[config.mk]
export PLATFORM = ihp-sg13g2
export DESIGN_NAME = dsdmnist_postseq
export DESIGN_NICKNAME = d
export VERILOG_FILES = /design/src/rtl/dsdmnist_pkg.sv /design/src/rtl/dsdmnist_postseq.sv
export SDC_FILE = /design/constraint.sdc
export NUM_CORES = 1
export LEC_CHECK = 0
export BUFFER_PORTS_ARGS = -buffer_cell sg13g2_buf_1
export CORE_ASPECT_RATIO = 1.1
export CORE_MARGIN = 20
export CORE_UTILIZATION = 45
export CTS_BUF_LIST = sg13g2_buf_8 sg13g2_buf_16
export DETAILED_ROUTE_END_ITERATION = 7
export GPL_ROUTABILITY_DRIVEN = 0
export HOLD_SLACK_MARGIN = 0.05
export PLACE_DENSITY_LB_ADDON = 0.15
export RECOVER_POWER = 50
export SLEW_MARGIN = 40
export SYNTH_ARGS = -nofsm -noshare
export SYNTH_HDL_FRONTEND = slang
export SYNTH_SLANG_ARGS = --single-unit
[constraint.sdc]
create_clock -name i_CLK -period 1.85 [get_ports i_CLK]
set_clock_uncertainty 0.2 [all_clocks]
set_input_delay 0.185 -clock i_CLK [delete_from_list [all_inputs] [get_ports i_CLK]]
set_output_delay 0.185 -clock i_CLK [all_outputs]
set_load 0.005 [all_outputs]
[src/rtl/dsdmnist_pkg.sv]
// Shared constants and state encoding for the post-accumulation sequencer.
package dsdmnist_pkg;

    // Q1.32 requant multipliers for the two layers
    localparam logic signed [32:0] K1 = 33'sd10740662;
    localparam logic signed [32:0] K2 = 33'sd36764431;

    // Load-to-result latency of the postcalc datapath
    localparam int PIPE_LAT = 3;

    typedef enum logic [1:0] {
        IDLE  = 2'd0,
        RUN   = 2'd1,
        DRAIN = 2'd2,
        DONE  = 2'd3
    } state_t;

endpackage

[src/rtl/dsdmnist_postseq.sv]
// Feeds accumulator sums into the fixed-latency requant datapath, writes the
// int8 results to the output buffer and tracks the layer-2 argmax.
module dsdmnist_postseq
    import dsdmnist_pkg::*;
#(
    parameter int ADDR_W = 7
) (
    input  logic                     i_CLK,
    input  logic                     i_RSTn,
    input  logic                     i_START,
    input  logic                     i_LAYER,
    input  logic [ADDR_W-1:0]        i_NUM_OUT,
    input  logic                     i_ACC_VALID,
    input  logic signed [24:0]       i_ACC_DATA,
    output logic                     o_ACC_READY,
    output logic                     o_ACCVAL_LD,
    output logic signed [24:0]       o_ACCVAL,
    output logic signed [32:0]       o_CONST,
    input  logic [7:0]               i_RESULT,
    output logic                     o_WR_EN,
    output logic [ADDR_W-1:0]        o_WR_ADDR,
    output logic [7:0]               o_WR_DATA,
    output logic                     o_BUSY,
    output logic                     o_DONE,
    output logic [3:0]               o_CLASS,
    output logic                     o_CLASS_VLD
);

    state_t              state;
    logic                layer;
    logic [ADDR_W-1:0]   num_out;
    logic [ADDR_W-1:0]   iss_cnt;
    logic [ADDR_W-1:0]   wr_cnt;
    logic [PIPE_LAT:1]   vld_pipe;
    logic [7:0]          max_val;
    logic [3:0]          max_idx;

    logic                accept;
    logic                last_iss;
    logic                last_wr;
    logic                am_upd;
    logic [3:0]          am_idx;

    always_comb begin
        o_ACC_READY = (state == RUN);
        o_BUSY      = (state != IDLE);
        o_DONE      = (state == DONE);
        accept      = i_ACC_VALID & o_ACC_READY;
        o_ACCVAL_LD = accept;
        o_ACCVAL    = i_ACC_DATA;
        o_WR_EN     = vld_pipe[PIPE_LAT];
        o_WR_ADDR   = wr_cnt;
        o_WR_DATA   = i_RESULT;
        last_iss    = (iss_cnt == num_out - ADDR_W'(1));
        last_wr     = o_WR_EN && (wr_cnt == num_out - ADDR_W'(1));
        // strict compare keeps the lowest index on ties; first write always loads
        am_upd      = o_WR_EN && layer && ((wr_cnt == '0) || (i_RESULT > max_val));
        am_idx      = am_upd ? wr_cnt[3:0] : max_idx;
    end

    always_ff @(posedge i_CLK) begin
        if (!i_RSTn) begin
            state       <= IDLE;
            layer       <= 1'b0;
            num_out     <= '0;
            iss_cnt     <= '0;
            wr_cnt      <= '0;
            vld_pipe    <= '0;
            max_val     <= '0;
            max_idx     <= '0;
            o_CONST     <= K1;
            o_CLASS     <= '0;
            o_CLASS_VLD <= 1'b0;
        end else begin
            vld_pipe <= {vld_pipe[PIPE_LAT-1:1], accept};
            if (o_WR_EN)
                wr_cnt <= wr_cnt + ADDR_W'(1);
            if (am_upd) begin
                max_val <= i_RESULT;
                max_idx <= wr_cnt[3:0];
            end

            unique case (state)
                IDLE: begin
                    if (i_START) begin
                        o_CLASS_VLD <= 1'b0;
                        layer       <= i_LAYER;
                        num_out     <= i_NUM_OUT;
                        iss_cnt     <= '0;
                        wr_cnt      <= '0;
                        if (i_NUM_OUT != '0) begin
                            o_CONST <= i_LAYER ? K2 : K1;
                            state   <= RUN;
                        end else begin
                            state   <= DONE;
                        end
                    end
                end
                RUN: begin
                    if (accept) begin
                        iss_cnt <= iss_cnt + ADDR_W'(1);
                        if (last_iss)
                            state <= DRAIN;
                    end
                end
                DRAIN: begin
                    if (last_wr) begin
                        state <= DONE;
                        if (layer) begin
                            o_CLASS     <= am_idx;
                            o_CLASS_VLD <= 1'b1;
                        end
                    end
                end
                DONE: state <= IDLE;
                default: state <= IDLE;
            endcase
        end
    end

endmodule

[ihp-sg13g2_excerpts/config.mk]
# Some lines of ihp-sg13g2/config.mk
# The design's config.mk overrides what is set with ?=.
export DONT_USE_CELLS += \
sg13g2_lgcp_1 \
sg13g2_sighold \
sg13g2_slgcp_1 \
sg13g2_dfrbp_2
export MIN_ROUTING_LAYER    ?= Metal2
export MAX_ROUTING_LAYER    ?= Metal5
[ihp-sg13g2_excerpts/tech.lef]
# Some lines of ihp-sg13g2/lef/sg13g2_tech.lef
LAYER Metal2
  TYPE ROUTING ;
  DIRECTION VERTICAL ;
  PITCH 0.48 ;
  WIDTH 0.20 ;
END Metal2
LAYER Metal3
  TYPE ROUTING ;
  DIRECTION HORIZONTAL ;
  PITCH 0.42 ;
  WIDTH 0.20 ;
END Metal3
LAYER Metal4
  TYPE ROUTING ;
  DIRECTION VERTICAL ;
  PITCH 0.48 ;
  WIDTH 0.20 ;
END Metal4
LAYER Metal5
  TYPE ROUTING ;
  DIRECTION HORIZONTAL ;
  PITCH 0.42 ;
  WIDTH 0.20 ;
END Metal5
# Some lines of ihp-sg13g2/lef/sg13g2_stdcell.lef
SITE CoreSite
  CLASS CORE ;
  SIZE 0.48 BY 3.78 ;
END CoreSite
[ihp-sg13g2_excerpts/setRC.tcl]
# Some lines of ihp-sg13g2/setRC.tcl
# kohm/um and pF/um, for estimates until the routed wires are extracted.
set_layer_rc -layer Metal2 -resistance 2.53519E-03 -capacitance 1.69121E-04
set_layer_rc -layer Metal3 -resistance 1.54329E-03 -capacitance 1.82832E-04
set_layer_rc -layer Metal4 -resistance 6.31424E-04 -capacitance 1.66454E-04
set_layer_rc -layer Metal5 -resistance 6.84051E-04 -capacitance 8.57431E-05
set_wire_rc -signal -resistance 2.07259E-03 -capacitance 1.73072E-04
set_wire_rc -clock -resistance 2.48603E-03 -capacitance 1.44812E-04
[ihp-sg13g2_excerpts/cells.lib]
/* Parts of the Liberty data used for synthesis and timing (excerpt, values as in the source). It
   holds, for a selection of cell families, the type with the most instances after synthesis (run
   1). It also covers part of the worst setup path after synthesis (run 1). Delay tables are given
   for some arcs of that path, cut to the rows and columns near its slews and loads. Where several
   tables fit an arc's edges, the slowest sets its delay; tables that set no delay on this path are
   left out. Everything else is left out. */
/* ihp-sg13g2/lib/sg13g2_stdcell_typ_1p20V_25C.lib */
library (sg13g2_stdcell_typ_1p20V_25C) {
  delay_model : table_lookup;
  capacitive_load_unit (1,pf);
  leakage_power_unit : "1pW";
  time_unit : "1ns";
  voltage_unit : "1V";
  nom_temperature : 25;
  nom_voltage : 1.2;
  operating_conditions (sg13g2_stdcell_typ_1p20V_25C) {
    process : 1;
    temperature : 25;
    voltage : 1.2;
  }
  lu_table_template (TIMING_DELAY_7x7ds1) {
    variable_1 : input_net_transition;
    variable_2 : total_output_net_capacitance;
  }
  cell (sg13g2_a21oi_1) {
    area : 9.072;
    pin (Y) {
      direction : "output";
      function : "!((A1*A2)+B1)";
      max_capacitance : 0.3;
      timing () {
        related_pin : "A2";
        timing_sense : negative_unate;
        timing_type : combinational;
        cell_rise (TIMING_DELAY_7x7ds1) {
          index_1 ("0.0186, 0.0966, 0.174");
          index_2 ("0.001, 0.0234, 0.039");
          values ( \
            "0.0549455, 0.186451, 0.276798", \
            "0.0831245, 0.219637, 0.310125", \
            "0.100136, 0.247476, 0.338835" \
          );
        }
      }
    }
    pin (A1) {
      direction : "input";
      capacitance : 0.00301392;
    }
    pin (A2) {
      direction : "input";
      capacitance : 0.00304949;
    }
    pin (B1) {
      direction : "input";
      capacitance : 0.00287829;
    }
  }
  cell (sg13g2_and2_1) {
    area : 9.072;
    cell_leakage_power : 137.61;
    pin (X) {
      direction : "output";
      function : "(A*B)";
      max_capacitance : 0.3;
    }
    pin (A) {
      direction : "input";
      capacitance : 0.00254256;
    }
    pin (B) {
      direction : "input";
      capacitance : 0.00253612;
    }
  }
  cell (sg13g2_and4_2) {
    area : 16.3296;
    pin (X) {
      direction : "output";
      function : "(A*B*C*D)";
      max_capacitance : 0.6;
      timing () {
        related_pin : "C";
        timing_sense : positive_unate;
        timing_type : combinational;
        cell_rise (TIMING_DELAY_7x7ds1) {
          index_1 ("0.0186, 0.0966, 0.174");
          index_2 ("0.001, 0.0468");
          values ( \
            "0.164102, 0.26281", \
            "0.193103, 0.292539", \
            "0.216531, 0.317117" \
          );
        }
      }
    }
    pin (A) {
      direction : "input";
      capacitance : 0.00237367;
    }
    pin (B) {
      direction : "input";
      capacitance : 0.00249258;
    }
    pin (C) {
      direction : "input";
      capacitance : 0.00249039;
    }
    pin (D) {
      direction : "input";
      capacitance : 0.0024971;
    }
  }
  cell (sg13g2_buf_1) {
    area : 7.2576;
    cell_leakage_power : 110.317;
    pin (X) {
      direction : "output";
      function : "A";
      max_capacitance : 0.3;
    }
    pin (A) {
      direction : "input";
      capacitance : 0.00226339;
    }
  }
  cell (sg13g2_buf_8) {
    area : 23.5872;
    pin (X) {
      direction : "output";
      function : "A";
      max_capacitance : 2.4;
      timing () {
        related_pin : "A";
        timing_sense : positive_unate;
        timing_type : combinational;
        cell_rise (TIMING_DELAY_7x7ds1) {
          index_1 ("0.0186, 0.0966");
          index_2 ("0.001, 0.1872");
          values ( \
            "0.0558704, 0.128711", \
            "0.0936785, 0.167695" \
          );
        }
      }
    }
    pin (A) {
      direction : "input";
      capacitance : 0.00856578;
    }
  }
  cell (sg13g2_dfrbpq_1) {
    area : 48.9888;
    cell_leakage_power : 510.516;
    pin (Q) {
      direction : "output";
      function : "IQ";
      max_capacitance : 0.3;
      timing () {
        related_pin : "CLK";
        timing_sense : non_unate;
        timing_type : rising_edge;
        cell_rise (TIMING_DELAY_7x7ds1) {
          index_1 ("0.0186, 0.0966, 0.174");
          index_2 ("0.001, 0.0234");
          values ( \
            "0.156312, 0.221556", \
            "0.193883, 0.259702", \
            "0.219552, 0.28525" \
          );
        }
      }
    }
    pin (CLK) {
      direction : "input";
      capacitance : 0.00276968;
    }
    pin (D) {
      direction : "input";
      capacitance : 0.00141962;
    }
    pin (RESET_B) {
      direction : "input";
      capacitance : 0.00508666;
    }
    ff (IQ,IQN) {
      clear : "RESET_B'";
      clocked_on : "CLK";
      next_state : "D";
    }
  }
  cell (sg13g2_mux2_2) {
    area : 19.9584;
    pin (X) {
      direction : "output";
      function : "(!S*A0)+(S*A1)";
      max_capacitance : 0.6;
      timing () {
        related_pin : "S";
        timing_sense : negative_unate;
        timing_type : combinational;
        when : "(A0 * !A1)";
        cell_fall (TIMING_DELAY_7x7ds1) {
          index_1 ("0.0186, 0.0966");
          index_2 ("0.001, 0.0468, 0.078");
          values ( \
            "0.15996, 0.238554, 0.27659", \
            "0.193317, 0.272163, 0.310003" \
          );
        }
      }
    }
    pin (A0) {
      direction : "input";
      capacitance : 0.00277208;
    }
    pin (A1) {
      direction : "input";
      capacitance : 0.00287527;
    }
    pin (S) {
      direction : "input";
      capacitance : 0.00504218;
    }
  }
  cell (sg13g2_nand3_1) {
    area : 9.072;
    pin (Y) {
      direction : "output";
      function : "!(A*B*C)";
      max_capacitance : 0.3;
      timing () {
        related_pin : "C";
        timing_sense : negative_unate;
        timing_type : combinational;
        cell_fall (TIMING_DELAY_7x7ds1) {
          index_1 ("0.0186, 0.0966, 0.174");
          index_2 ("0.001, 0.0234, 0.039");
          values ( \
            "0.0571511, 0.192513, 0.285443", \
            "0.0828929, 0.223763, 0.317191", \
            "0.099889, 0.250183, 0.344842" \
          );
        }
      }
    }
    pin (A) {
      direction : "input";
      capacitance : 0.00287977;
    }
    pin (B) {
      direction : "input";
      capacitance : 0.00300949;
    }
    pin (C) {
      direction : "input";
      capacitance : 0.00297917;
    }
  }
  cell (sg13g2_nor2_1) {
    area : 7.2576;
    cell_leakage_power : 82.9235;
    pin (Y) {
      direction : "output";
      function : "!(A+B)";
      max_capacitance : 0.3;
    }
    pin (A) {
      direction : "input";
      capacitance : 0.00304068;
    }
    pin (B) {
      direction : "input";
      capacitance : 0.00291906;
    }
  }
  cell (sg13g2_xnor2_1) {
    area : 14.5152;
    pin (Y) {
      direction : "output";
      function : "!(A^B)";
      max_capacitance : 0.3;
      timing () {
        related_pin : "B";
        timing_sense : positive_unate;
        timing_type : combinational;
        when : "A";
        cell_rise (TIMING_DELAY_7x7ds1) {
          index_1 ("0.0186, 0.0966, 0.174");
          index_2 ("0.001, 0.0234, 0.039");
          values ( \
            "0.0680719, 0.134896, 0.177704", \
            "0.100331, 0.168662, 0.211868", \
            "0.121679, 0.190904, 0.234317" \
          );
        }
      }
    }
    pin (A) {
      direction : "input";
      capacitance : 0.00562179;
    }
    pin (B) {
      direction : "input";
      capacitance : 0.00508831;
    }
  }
}
---- Word-level counts from Yosys, hierarchy flattened ----
Index checks and enable logic that the tools add are counted.
Widths: inputs -> output; s select.
word-level totals
  bits in read-only memories .............. 0
  RAM bits ................................ 0
  bits in latches ......................... 0
  memories kept ........................... 0
  register bits after elaboration ......... 77
  output and inout port bits .............. 83
operators by class
  bitwise operators ....................... 1
  eq/ne operators ......................... 10
  shift-type cells ........................ 0
  reductions and logical operators ........ 16
  multiply operators ...................... 0
  add/sub/neg operators ................... 3
  div/mod/pow operators ................... 0
  $lt $le $gt $ge ......................... 1
  multiplexer cells ....................... 18
operators with widths
  operator             count
  $mux 7               5
  $mux 26              1
  $add 7x1->7 const B  2
  $eq 7x7->1           2
  $pmux 7 s2           1
  $mux 2               5
  $reduce_and 3->1     3
  $gt 8x8->1           1
  $pmux 2 s4           1
  $reduce_and 4->1     2
  $logic_not 7->1      1
  $reduce_bool 7->1    1
  $sub 7x1->7 const B  1
  $ne 2x2->1 const B   3
  $reduce_bool 2->1    3
  $eq 2x2->1 const B   2
  $mux 4               1
  $ne 2x1->1 const B   2
  $logic_and 1x1->1    3
  $mux 1               3
  $eq 2x1->1 const B   1
  $logic_not 2->1      1
  $pmux 1 s2           1
  $reduce_and 2->1     1
  other kinds (2)      2

---- Depth between registers and ports, before layout ----
Gate-level depths: netlist (run 1).
  word-level depth ........................ 5
  gate-level depth with buffers ........... 9

---- Worst setup path after synthesis (run 1) ----
OpenSTA, ideal clock, no wires.
  path kind ............................... reg-to-reg
  start point ............................. register max_val[6]
  end point ............................... register o_CLASS[2]
  data arrival time ....................... 1.228 ns
  slack ................................... 0.299 ns
  stages on the path, launching flop included .. 9
  data required time ...................... 1.527 ns
  buffers on the path ..................... 1
  cells stage by stage .................... dfrbpq_1 > xnor2_1 > nand3_1 > nor4_2 > a21o_1 > and4_2 > buf_8 > mux2_2 > a21oi_1
between the ends
  word-level cells in the longest chain between the ends .. 4
RTL lines
  what                      RTL line                 text
  start: declaration        dsdmnist_postseq.sv:35   logic [7:0] max_val;
  start signal: assignment  dsdmnist_postseq.sv:79   max_val <= i_RESULT;
  $gt 8x8->1                dsdmnist_postseq.sv:57   am_upd = o_WR_EN && layer && ((wr_cnt == '0) || (i_RESULT > max_val));
  $logic_or 1x1->1          dsdmnist_postseq.sv:57
  $logic_and 1x1->1         dsdmnist_postseq.sv:57
  $mux 4                    n/a
  end signal: assignment    dsdmnist_postseq.sv:110  o_CLASS <= am_idx;
  end: declaration          dsdmnist_postseq.sv:25   output logic [3:0] o_CLASS,
Every way passes these cells.
A chain may end at the register's enable or synchronous reset.

---- Worst setup path after layout (run 1) ----
  start point ............................. register max_val[6]
  end point ............................... register max_val[0]
between the ends
  word-level cells in the longest chain between the ends .. 3
RTL lines
  what               RTL line
  $gt 8x8->1         dsdmnist_postseq.sv:57
  $logic_or 1x1->1   dsdmnist_postseq.sv:57
  $logic_and 1x1->1  dsdmnist_postseq.sv:57
Every way passes these cells.

---- Cells and area after synthesis (run 1), for the excerpt's cell types ----
cells by type
  cell                           count  area (µm²)
  buf_1                          68     493.5
  dfrbpq_1                       46     2,253.5
  and2_1                         25     226.8
  nor2_1                         20     145.2
  xnor2_1                        15     217.7
  a21oi_1                        15     136.1
  nand3_1                        9      81.6
  mux2_2                         6      119.8
  buf_8                          4      94.3
  and4_2                         1      16.3
  types not in the excerpt (24)  139    1,500.5
  all cells                      348    5,285.3

---- Cell delays on the worst setup path before layout (run 1) ----
OpenSTA, ideal clock, no wires.
launch
  path kind ............................... reg-to-reg
  clock arrival at the launching flip-flop .. 0.0000 ns
arc by arc
  cell      arc       edges         input transition (ns)  fanout  load capacitance (pF)  cell delay (ns)
  dfrbpq_1  CLK to Q  rise to rise  0.0000                 3       0.0109                 0.1762
  xnor2_1   B to Y    rise to rise  0.0553                 1       0.0031                 0.0896
  nand3_1   C to Y    rise to fall  0.0618                 2       0.0090                 0.1209
  nor4_2    B to Y    fall to rise  0.1004                 2       0.0058                 0.1617
  a21o_1    A1 to X   rise to rise  0.1143                 1       0.0025                 0.1274
  and4_2    C to X    rise to rise  0.0288                 3       0.0189                 0.2065
  buf_8     A to X    rise to rise  0.0732                 10      0.0509                 0.1021
  mux2_2    S to X    rise to fall  0.0406                 2       0.0058                 0.1777
  a21oi_1   A2 to Y   fall to rise  0.0413                 1       0.0014                 0.0656
end of the path
  data arrival time ....................... 1.2276 ns
  data required time ...................... 1.5270 ns
  slack ................................... 0.2993 ns

==> impl_metrics.ini, run 1 <==
[cells_and_area]
n_antenna_cell = 0
fin_nets = 467
fin_area_sq_um = 5910
final_util = 0.525
layout-drive-gt1-share = 0.0498
synthToLayoutAreaGrowth_pct = 11.8

[synth]
syn-cell-area_sq_um = 5290
syn_inst = 348
synthDistinctLibCells = 34
yosys.area.top_type = dfrbpq_1
yosysMostFrequentCell = buf_1
yosysWarnings = 1
synth_top_cell_area_share = 0.426
avgSynthCellArea_sq_um = 15.2
yosysSeqAreaShare = 0.426
synth_top_flop_cell = dfrbpq_1
synth.area.top_cells = dfrbpq_1, buf_1, mux2_1, and2_1, xnor2_1
ys_ff_latch = 46
synth_commonest_cells = buf_1, dfrbpq_1, and2_1

[sta]
drv_fanout = 0
finalHoldViolCount = 0
grt_setup_unrepaired = no
worst_slew_pin_slew_ns = 0.241
setup_viol = 0
fmax_ghz = 0.582
timing.final.ws_setup_ns = 0.132
fin_crit_sh = 0.929
fin_crit_ns = 1.72
relSlewSlack = 0.904
finalMaxSlewViolations = 0
finalSetupTns_ns = 0

[drt]
dr_wl_metal4_microns = 38
drt-vias-per-instance = 4.96
routedWlPerCell_microns = 22.2
route.detailed.drc = 0
drt-total-wl_mm = 9.35
dr.pass1.iters = 4
vias = 2095
drt-initial-drc-count = 99
antenna_left = 0
wl_metal3_mm = 4.14
metal2_length_mm = 5.17

[hold_path]
hp-class = register to register

[worst_setup_path]
cp.arrival_ns = 1.58
worstPathMaxFanout = 8
worstSetupStartpointType = register
worstSetupEndpointType = register
required_ns = 1.71
path_class = register to register

[clocking]
clock-root-buffer = buf_8
numCtsBuffers = 9
cts_max_level = 3
cts_num_sinks = 46
clock_latency_ns = 0.17
cts_tree = built
clock_path_buffers = 2
clk_pin_slew_worst_paths_ns = 0.03

[power_and_ir_drop]
peakVddDrop_mv = 3.50
power_density_nw_per_um2 = 378
p_leak_nw = 355

[floorplan]
row_count = 29
start_util = 0.469
io_pins = 128
die_y_microns = 154
nWellTaps = 0
fp.dieArea_sq_um = 22000
design.core.area_sq_um = 11300
die_x_microns = 143

[global_route]
antenna_found_initial = 0
grt_pass1_wl_mm = 14.2
grt_start_max_net_pins = 9
overflow = 0
track_usage = 0.0586
grt_pass1_vias = 2196

[place]
place.detailed.hpwl_mm = 7.63
portBuffers = 56
post-place-ws_ns = 0.0443
placed_area_sq_um = 5670

[flow_run]
drv_cap = 0

[status]
status = completed
-- flip-flops by register name (all words and copies together), names as in the netlist --
signal       flops
max_val          8
o_CLASS_VLD      1
o_CONST          2
max_idx          4
o_WR_ADDR        7
iss_cnt          7
state            2
o_CLASS          4
num_out          7
vld_pipe         3
layer            1
-- report_power, final --
group	internal (mW)	switching (mW)
clock	0.360	0.246
sequential	1.38	0.0259
combinational	0.103	0.116
-- timing repair --
item	CTS	global route
resized for setup	0	1
hold buffers	1	0
setup buffers	0	0
hold endpoints to repair	1	0
endpoints found under the setup margin	0	4
-- placed cells by master (no fill, tap or decap), types with 10 or more instances in the layout --
master / synthesis / final
buf_1: 68 / 70
tiehi: 1 / 54
dfrbpq_1: 46 / 46
and2_1: 25 / 25
nor2_1: 20 / 20
inv_1: 17 / 19
nor2b_1: 18 / 18
mux2_1: 16 / 16
a21oi_1: 15 / 15
xnor2_1: 15 / 15
o21ai_1: 15 / 15
xor2_1: 15 / 15
tielo: 1 / 13
nand2_1: 11 / 11
nand2b_1: 10 / 10
-- area by class of cell --
cell class                      count  area [sq um]
Sequential cell                    46          2250
Fill cell                         669          5350
Timing Repair Buffer               72           539
Tie cell                           67           486
Inverter                           17          92.5
Clock buffer                        9           212
Clock inverter                      2          10.9
Multi-Input combinational cell    209          2310
-- metal layers --
metal   part of all wire  GRT usage  up-vias
Metal1                 -          -     1193
Metal2              0.55      0.147      890
Metal3              0.44     0.0924       12
Metal4            0.0041   0.000207        0
Metal5                 0          0        -
-- metrics by stage --
stage	power, mW	instances	hold slack [ns]
2_1_floorplan	1.60	413	0.0490
3_3_place_gp	1.63	410	0.0510
3_5_place_dp	1.63	410	0.0505
4_1_cts	2.25	422	0.0570
5_1_grt	2.32	422	0.0615
6_report	2.23	422	0.0577
-- kinds of logic (layout without fill, tap and decap cells) --
group | Yosys count | in the layout | synth area share
compound gates | 36 | 36 | 0.0666
xor+xnor | 30 | 30 | 0.0824
buf+inv | 91 | 100 | 0.133
flops | 46 | 46 | 0.426
mux | 22 | 22 | 0.0776
other cells | 2 | 67 | 0.00275
simple gates | 121 | 121 | 0.211
-- path summary, 6_finish.rpt --
| kind | from | to | slack [ns] | cells after the start |
|---|---|---|---|---|
| max | max_val[6] | max_val[0] | 0.13 | 8 |
| min | vld_pipe[2] | vld_pipe[3] | 0.06 | 1 |
| max reg2reg | max_val[6] | max_val[0] | 0.13 | 8 |
| min reg2reg | vld_pipe[2] | vld_pipe[3] | 0.06 | 1 |
-- worst max-delay path, cell delays in order (launching register included) --
cell and delay [ns]:
dfrbpq_1 0.21, xnor2_1 0.10, nand3_1 0.14, nor4_2 0.18, a21o_1 0.13, and4_2 0.24
buf_4 0.16, mux2_2 0.19, and2_1 0.07
(Power assumes the default switching activity.)
==> run 2: changes to the inputs <==
PLACE_DENSITY = 0.74   (was not set)
PLACE_DENSITY_LB_ADDON = not set   (was 0.15)
==> run 2 against run 1 <==
  * First-iteration DRC count fell by 16%
  * Sequential share of layout area about the same
  * Largest power group unchanged
  * Total power up 0.54%
  * Critical path depth shrank 1
  * Combinational power hardly changed
  * Highest routed layer unchanged
  * Hold slack gained 0.0014 ns
  * Global-route usage increased by 0.20 points
  * Clock power up 2%
  * Final area hardly changed
  * Flip-flop and latch count did not move
==> impl_metrics.ini, run 2 (synthesized netlist as in run 1, its figures left out) <==
[sta]
grt_setup_unrepaired = no
fin_crit_sh = 0.922
worst_slew_pin_slew_ns = 0.240
relSlewSlack = 0.904
fin_crit_ns = 1.71
fmax_ghz = 0.586
drv_fanout = 0
finalSetupTns_ns = 0
finalMaxSlewViolations = 0
setup_viol = 0
finalHoldViolCount = 0

[place]
placed_area_sq_um = 5680
place.detailed.hpwl_mm = 7.81
portBuffers = 56
dp.cells = 412

[power_and_ir_drop]
peakVddDrop_mv = 3.00
p_leak_nw = 356
p_total_mw = 2.24
power_density_nw_per_um2 = 380

[drt]
drt-total-wl_mm = 9.63
routedWlPerCell_microns = 22.8
drt-initial-drc-count = 83
vias = 2165
dr.pass1.iters = 4
antenna_left = 0
route.detailed.drc = 0
drt-vias-per-instance = 5.12

[worst_setup_path]
required_ns = 1.70
cpPeakStageDelay_ns = 0.27
critical_path.top_delay_family = simple AND/OR/NAND/NOR gates
worstPathBufferInverterCount = 0
worstSetupEndpointType = register
cp.depth = 7
r2r_end = o_CLASS[0]
cp_slowest_cell = and3_2
worstPathMaxFanout = 8
r2r_cells = 7
cp.arrival_ns = 1.56
rrSetupSlack_ns = 0.14
startpoint = num_out[1]
critPathCapture = o_CLASS[0]
timing.rr.start = num_out[1]
path_class = register to register
path_cells = or4_1 > nor2_2 > a22oi_1 > a221oi_1 > and3_2 > o21ai_1 > a21oi_1
worstSetupStartpointType = register

[clocking]
clk_pin_slew_worst_paths_ns = 0.03
cts_max_level = 3
numCtsBuffers = 9
cts_num_sinks = 46
cts_hold_buf = 0
cts_tree = built
clock-root-buffer = buf_8
clock_path_buffers = 2
clock_latency_ns = 0.18
post_cts.repair.setup_buffers = 0
cts_resized = 0

[global_route]
grt_pass1_wl_mm = 14.6
overflow = 0
grt_start_max_net_pins = 9
antenna_found_initial = 0
track_usage = 0.0607
grt_pass1_vias = 2216

[status]
status = completed

[cells_and_area]
synthToLayoutAreaGrowth_pct = 11.7
fin_nets = 468
layout-drive-gt1-share = 0.0520
layout.cells.non_filler = 423
layout_common_cells = buf_1, tiehi, dfrbpq_1
fin_area_sq_um = 5900
n_antenna_cell = 0
largest_register_ffs = 8
top_register = max_val
mostFrequentLayoutCell = buf_1

[floorplan]
design.core.area_sq_um = 11300
start_util = 0.469
nWellTaps = 0
die_x_microns = 143
fp.dieArea_sq_um = 22000
die_y_microns = 154
row_count = 29
io_pins = 128

[flow_run]
drv_cap = 0

[hold_path]
hp-class = register to register
[run 2: changes by cell type in the layout (fill, tap and decap cells not counted), sizes merged]
cell,before,now
buf,80,82
dlygate4sd3,1,0
[run 2: worst min-delay path by stage]
stage | end | start | cells after the start | slack, ns
2_1_floorplan | vld_pipe[2] | vld_pipe[1] | 1 | 0.05
3_3_place_gp | vld_pipe[3] | vld_pipe[2] | 1 | 0.05
3_5_place_dp | vld_pipe[2] | vld_pipe[1] | 1 | 0.05
4_1_cts | vld_pipe[3] | vld_pipe[2] | 1 | 0.06
5_1_grt | layer | i_LAYER | 3 | 0.06
6_report | vld_pipe[2] | vld_pipe[1] | 1 | 0.06
[run 2: routing by layer]
| metal | vias to the layer above | routed length (microns) | GRT usage |
|---|---|---|---|
| Metal4 | 0 | 147 | 0.000622 |
| Metal5 | - | 0 | 0 |
| Metal2 | 934 | 5370 | 0.156 |
| Metal3 | 37 | 4120 | 0.0925 |
| Metal1 | 1194 | - | - |
[run 2: cell type report]
type	count	area, sq um
Fill cell	658	5360
Multi-Input combinational cell	209	2310
Sequential cell	46	2250
Timing Repair Buffer	73	533
Tie cell	67	486
Clock buffer	9	212
Inverter	17	92.5
Clock inverter	2	10.9
[run 2: power breakdown]
group,switching (mW),internal (mW)
Sequential,0.0251,1.38
Clock,0.258,0.361
Combinational,0.118,0.102
[run 2: metrics by stage]
step                hold WS (ns)  utilization  setup WS (ns)
floorplan                 0.0490            -          0.299
global placement          0.0500        0.504          0.115
detailed placement        0.0508        0.504         0.0876
CTS                       0.0602        0.524          0.104
global route              0.0627        0.524         0.0333
finish                    0.0590        0.524          0.144
[run 2: worst reg2reg max path: stages, from the launching register on]
cell      delay (ns)
dfrbpq_1        0.23
or4_1           0.27
nor2_2          0.11
a22oi_1         0.08
a221oi_1        0.26
and3_2          0.27
o21ai_1         0.09
a21oi_1         0.07
==> run 3: changes to the inputs <==
--- a/config.mk
+++ b/config.mk
@@ -7,2 +7,3 @@
 export LEC_CHECK = 0
+export ABC_AREA = 0
 export BUFFER_PORTS_ARGS = -buffer_cell sg13g2_buf_1
@@ -12,2 +13,3 @@
 export CTS_BUF_LIST = sg13g2_buf_8 sg13g2_buf_16
+export CTS_CLUSTER_DIAMETER = 120
 export DETAILED_ROUTE_END_ITERATION = 7
--- a/constraint.sdc
+++ b/constraint.sdc
@@ -4,2 +4,2 @@
 set_output_delay 0.185 -clock i_CLK [all_outputs]
-set_load 0.005 [all_outputs]
+set_load 0.1 [all_outputs]
==> run 3 against run 2 <==
  * Register-to-register slack about the same
  * Critical path depth unchanged
  * Flip-flop and latch count did not move
  * Combinational power grew 99%
  * Via count down 0.69%
  * Die area is the same
  * Sequential power barely moved
  * Final area increased by 0.25%
  * Clock power down 0.6%
  * Hold slack about the same
  * Core utilization increased by 0.13 points
  * Cell count grew 0.24%
  * Critical path type unchanged
  * Critical endpoint is now state[1]
  * Largest power group unchanged
==> impl_metrics.ini, run 3 (synthesized netlist as in run 1, its figures left out) <==
[drt]
dr.pass1.iters = 4
vias = 2150
routedWlPerCell_microns = 22.2
route.detailed.drc = 0
antenna_left = 0
drt-vias-per-instance = 5.07
drt-total-wl_mm = 9.43
drt-initial-drc-count = 68

[cells_and_area]
layout.cells.non_filler = 424
n_antenna_cell = 0
top_register = max_val
nFillCells = 674
layout_common_cells = buf_1, tiehi, dfrbpq_1
fin_area_sq_um = 5920
multi_input_area_sq_um = 2320
mostFrequentLayoutCell = buf_1
synthToLayoutAreaGrowth_pct = 11.9
ff_latch_area_sq_um = 2250
layout-drive-gt1-share = 0.0542
largest_register_ffs = 8
fin_nets = 469

[floorplan]
start_util = 0.469
io_pins = 128
design.core.area_sq_um = 11300
row_count = 29
die_x_microns = 143
fp.dieArea_sq_um = 22000
nWellTaps = 0
die_y_microns = 154

[sta]
worst_slew_pin_slew_ns = 0.432
fin_crit_sh = 0.929
hold-worst-slack_ns = 0.0594
fin_crit_ns = 1.72
finalSetupTns_ns = 0
setup_viol = 0
drv_fanout = 0
relSlewSlack = 0.828
grt_setup_unrepaired = no
finalMaxSlewViolations = 0
fmax_ghz = 0.582
finalHoldViolCount = 0

[clocking]
cts_hold_buf = 0
numCtsBuffers = 9
cts_max_level = 3
cts_tree = built
cts_num_sinks = 46
clock-root-buffer = buf_8
cts_resized = 0
post_cts.repair.setup_buffers = 0
clock_latency_ns = 0.17
clk_pin_slew_worst_paths_ns = 0.03
clock_path_buffers = 2

[global_route]
grt_pass1_vias = 2195
track_usage = 0.0595
grt_pass1_wl_mm = 14.5
overflow = 0
antenna_found_initial = 0
grt_start_max_net_pins = 9

[worst_setup_path]
cp_slowest_cell = or4_1
path_class = register to register
worstSetupStartpointType = register
required_ns = 1.71
critical_path.top_delay_family = simple AND/OR/NAND/NOR gates
worstPathMaxFanout = 7
worstSetupEndpointType = register
cp.arrival_ns = 1.57
path_cells = or4_1 > nor2_2 > a22oi_1 > a221oi_1 > nor3_1 > nor4_1 > nand2b_1
cpPeakStageDelay_ns = 0.27
worstPathBufferInverterCount = 0

[place]
placed_area_sq_um = 5690
portBuffers = 56
dp.cells = 413
place.detailed.hpwl_mm = 7.68

[flow_run]
drv_cap = 0

[status]
status = completed

[power_and_ir_drop]
p_total_mw = 2.46
peakVddDrop_mv = 3.05
p_leak_nw = 352
power_density_nw_per_um2 = 415

[hold_path]
hp-class = register to register
-- run 3: cell count changes in the layout (fill, tap and decap cells not counted), sizes merged --
cell  change
buf       +1
-- run 3: per-stage QoR --
step            util  worst slack (ns)
2_1_floorplan      -            0.0374
3_3_place_gp   0.505             0.115
3_5_place_dp   0.505            0.0925
4_1_cts        0.525             0.104
5_1_grt        0.525            0.0134
6_report       0.525             0.131
-- run 3: worst reg2reg max path, stage delays in order (launching register included) --
cell	delay, ns
dfrbpq_1	0.24
or4_1	0.27
nor2_2	0.11
a22oi_1	0.07
a221oi_1	0.26
nor3_1	0.16
nor4_1	0.19
nand2b_1	0.10
-- run 3: report_power, final --
group          internal [mW]  switching (mW)
Sequential              1.38          0.0254
Clock                  0.361           0.254
Combinational          0.103           0.334
Total                   1.84           0.612
-- run 3: layout make-up --
class / instances / area share
Timing Repair Buffer: 74 / 0.0914
Sequential cell: 46 / 0.381
Tie cell: 67 / 0.0822
Clock buffer: 9 / 0.0359
Clock inverter: 2 / 0.00184
Multi-Input combinational cell: 209 / 0.392
Inverter: 17 / 0.0156
-- run 3: layer usage --
metal | vias up | track usage | wire [microns]
Metal2 | 911 | 0.158 | 5400
Metal4 | 0 | 0.00124 | 205
Metal3 | 41 | 0.0860 | 3830
Metal1 | 1198 | - | -
Metal5 | - | 0 | 0
-- run 3: final timing paths --
path                 end   startpoint  slack, ns  depth (start not counted)
max             state[1]   num_out[1]       0.13                          7
min          vld_pipe[2]  vld_pipe[1]       0.06                          1
max reg2reg     state[1]   num_out[1]       0.13                          7
min reg2reg  vld_pipe[2]  vld_pipe[1]       0.06                          1
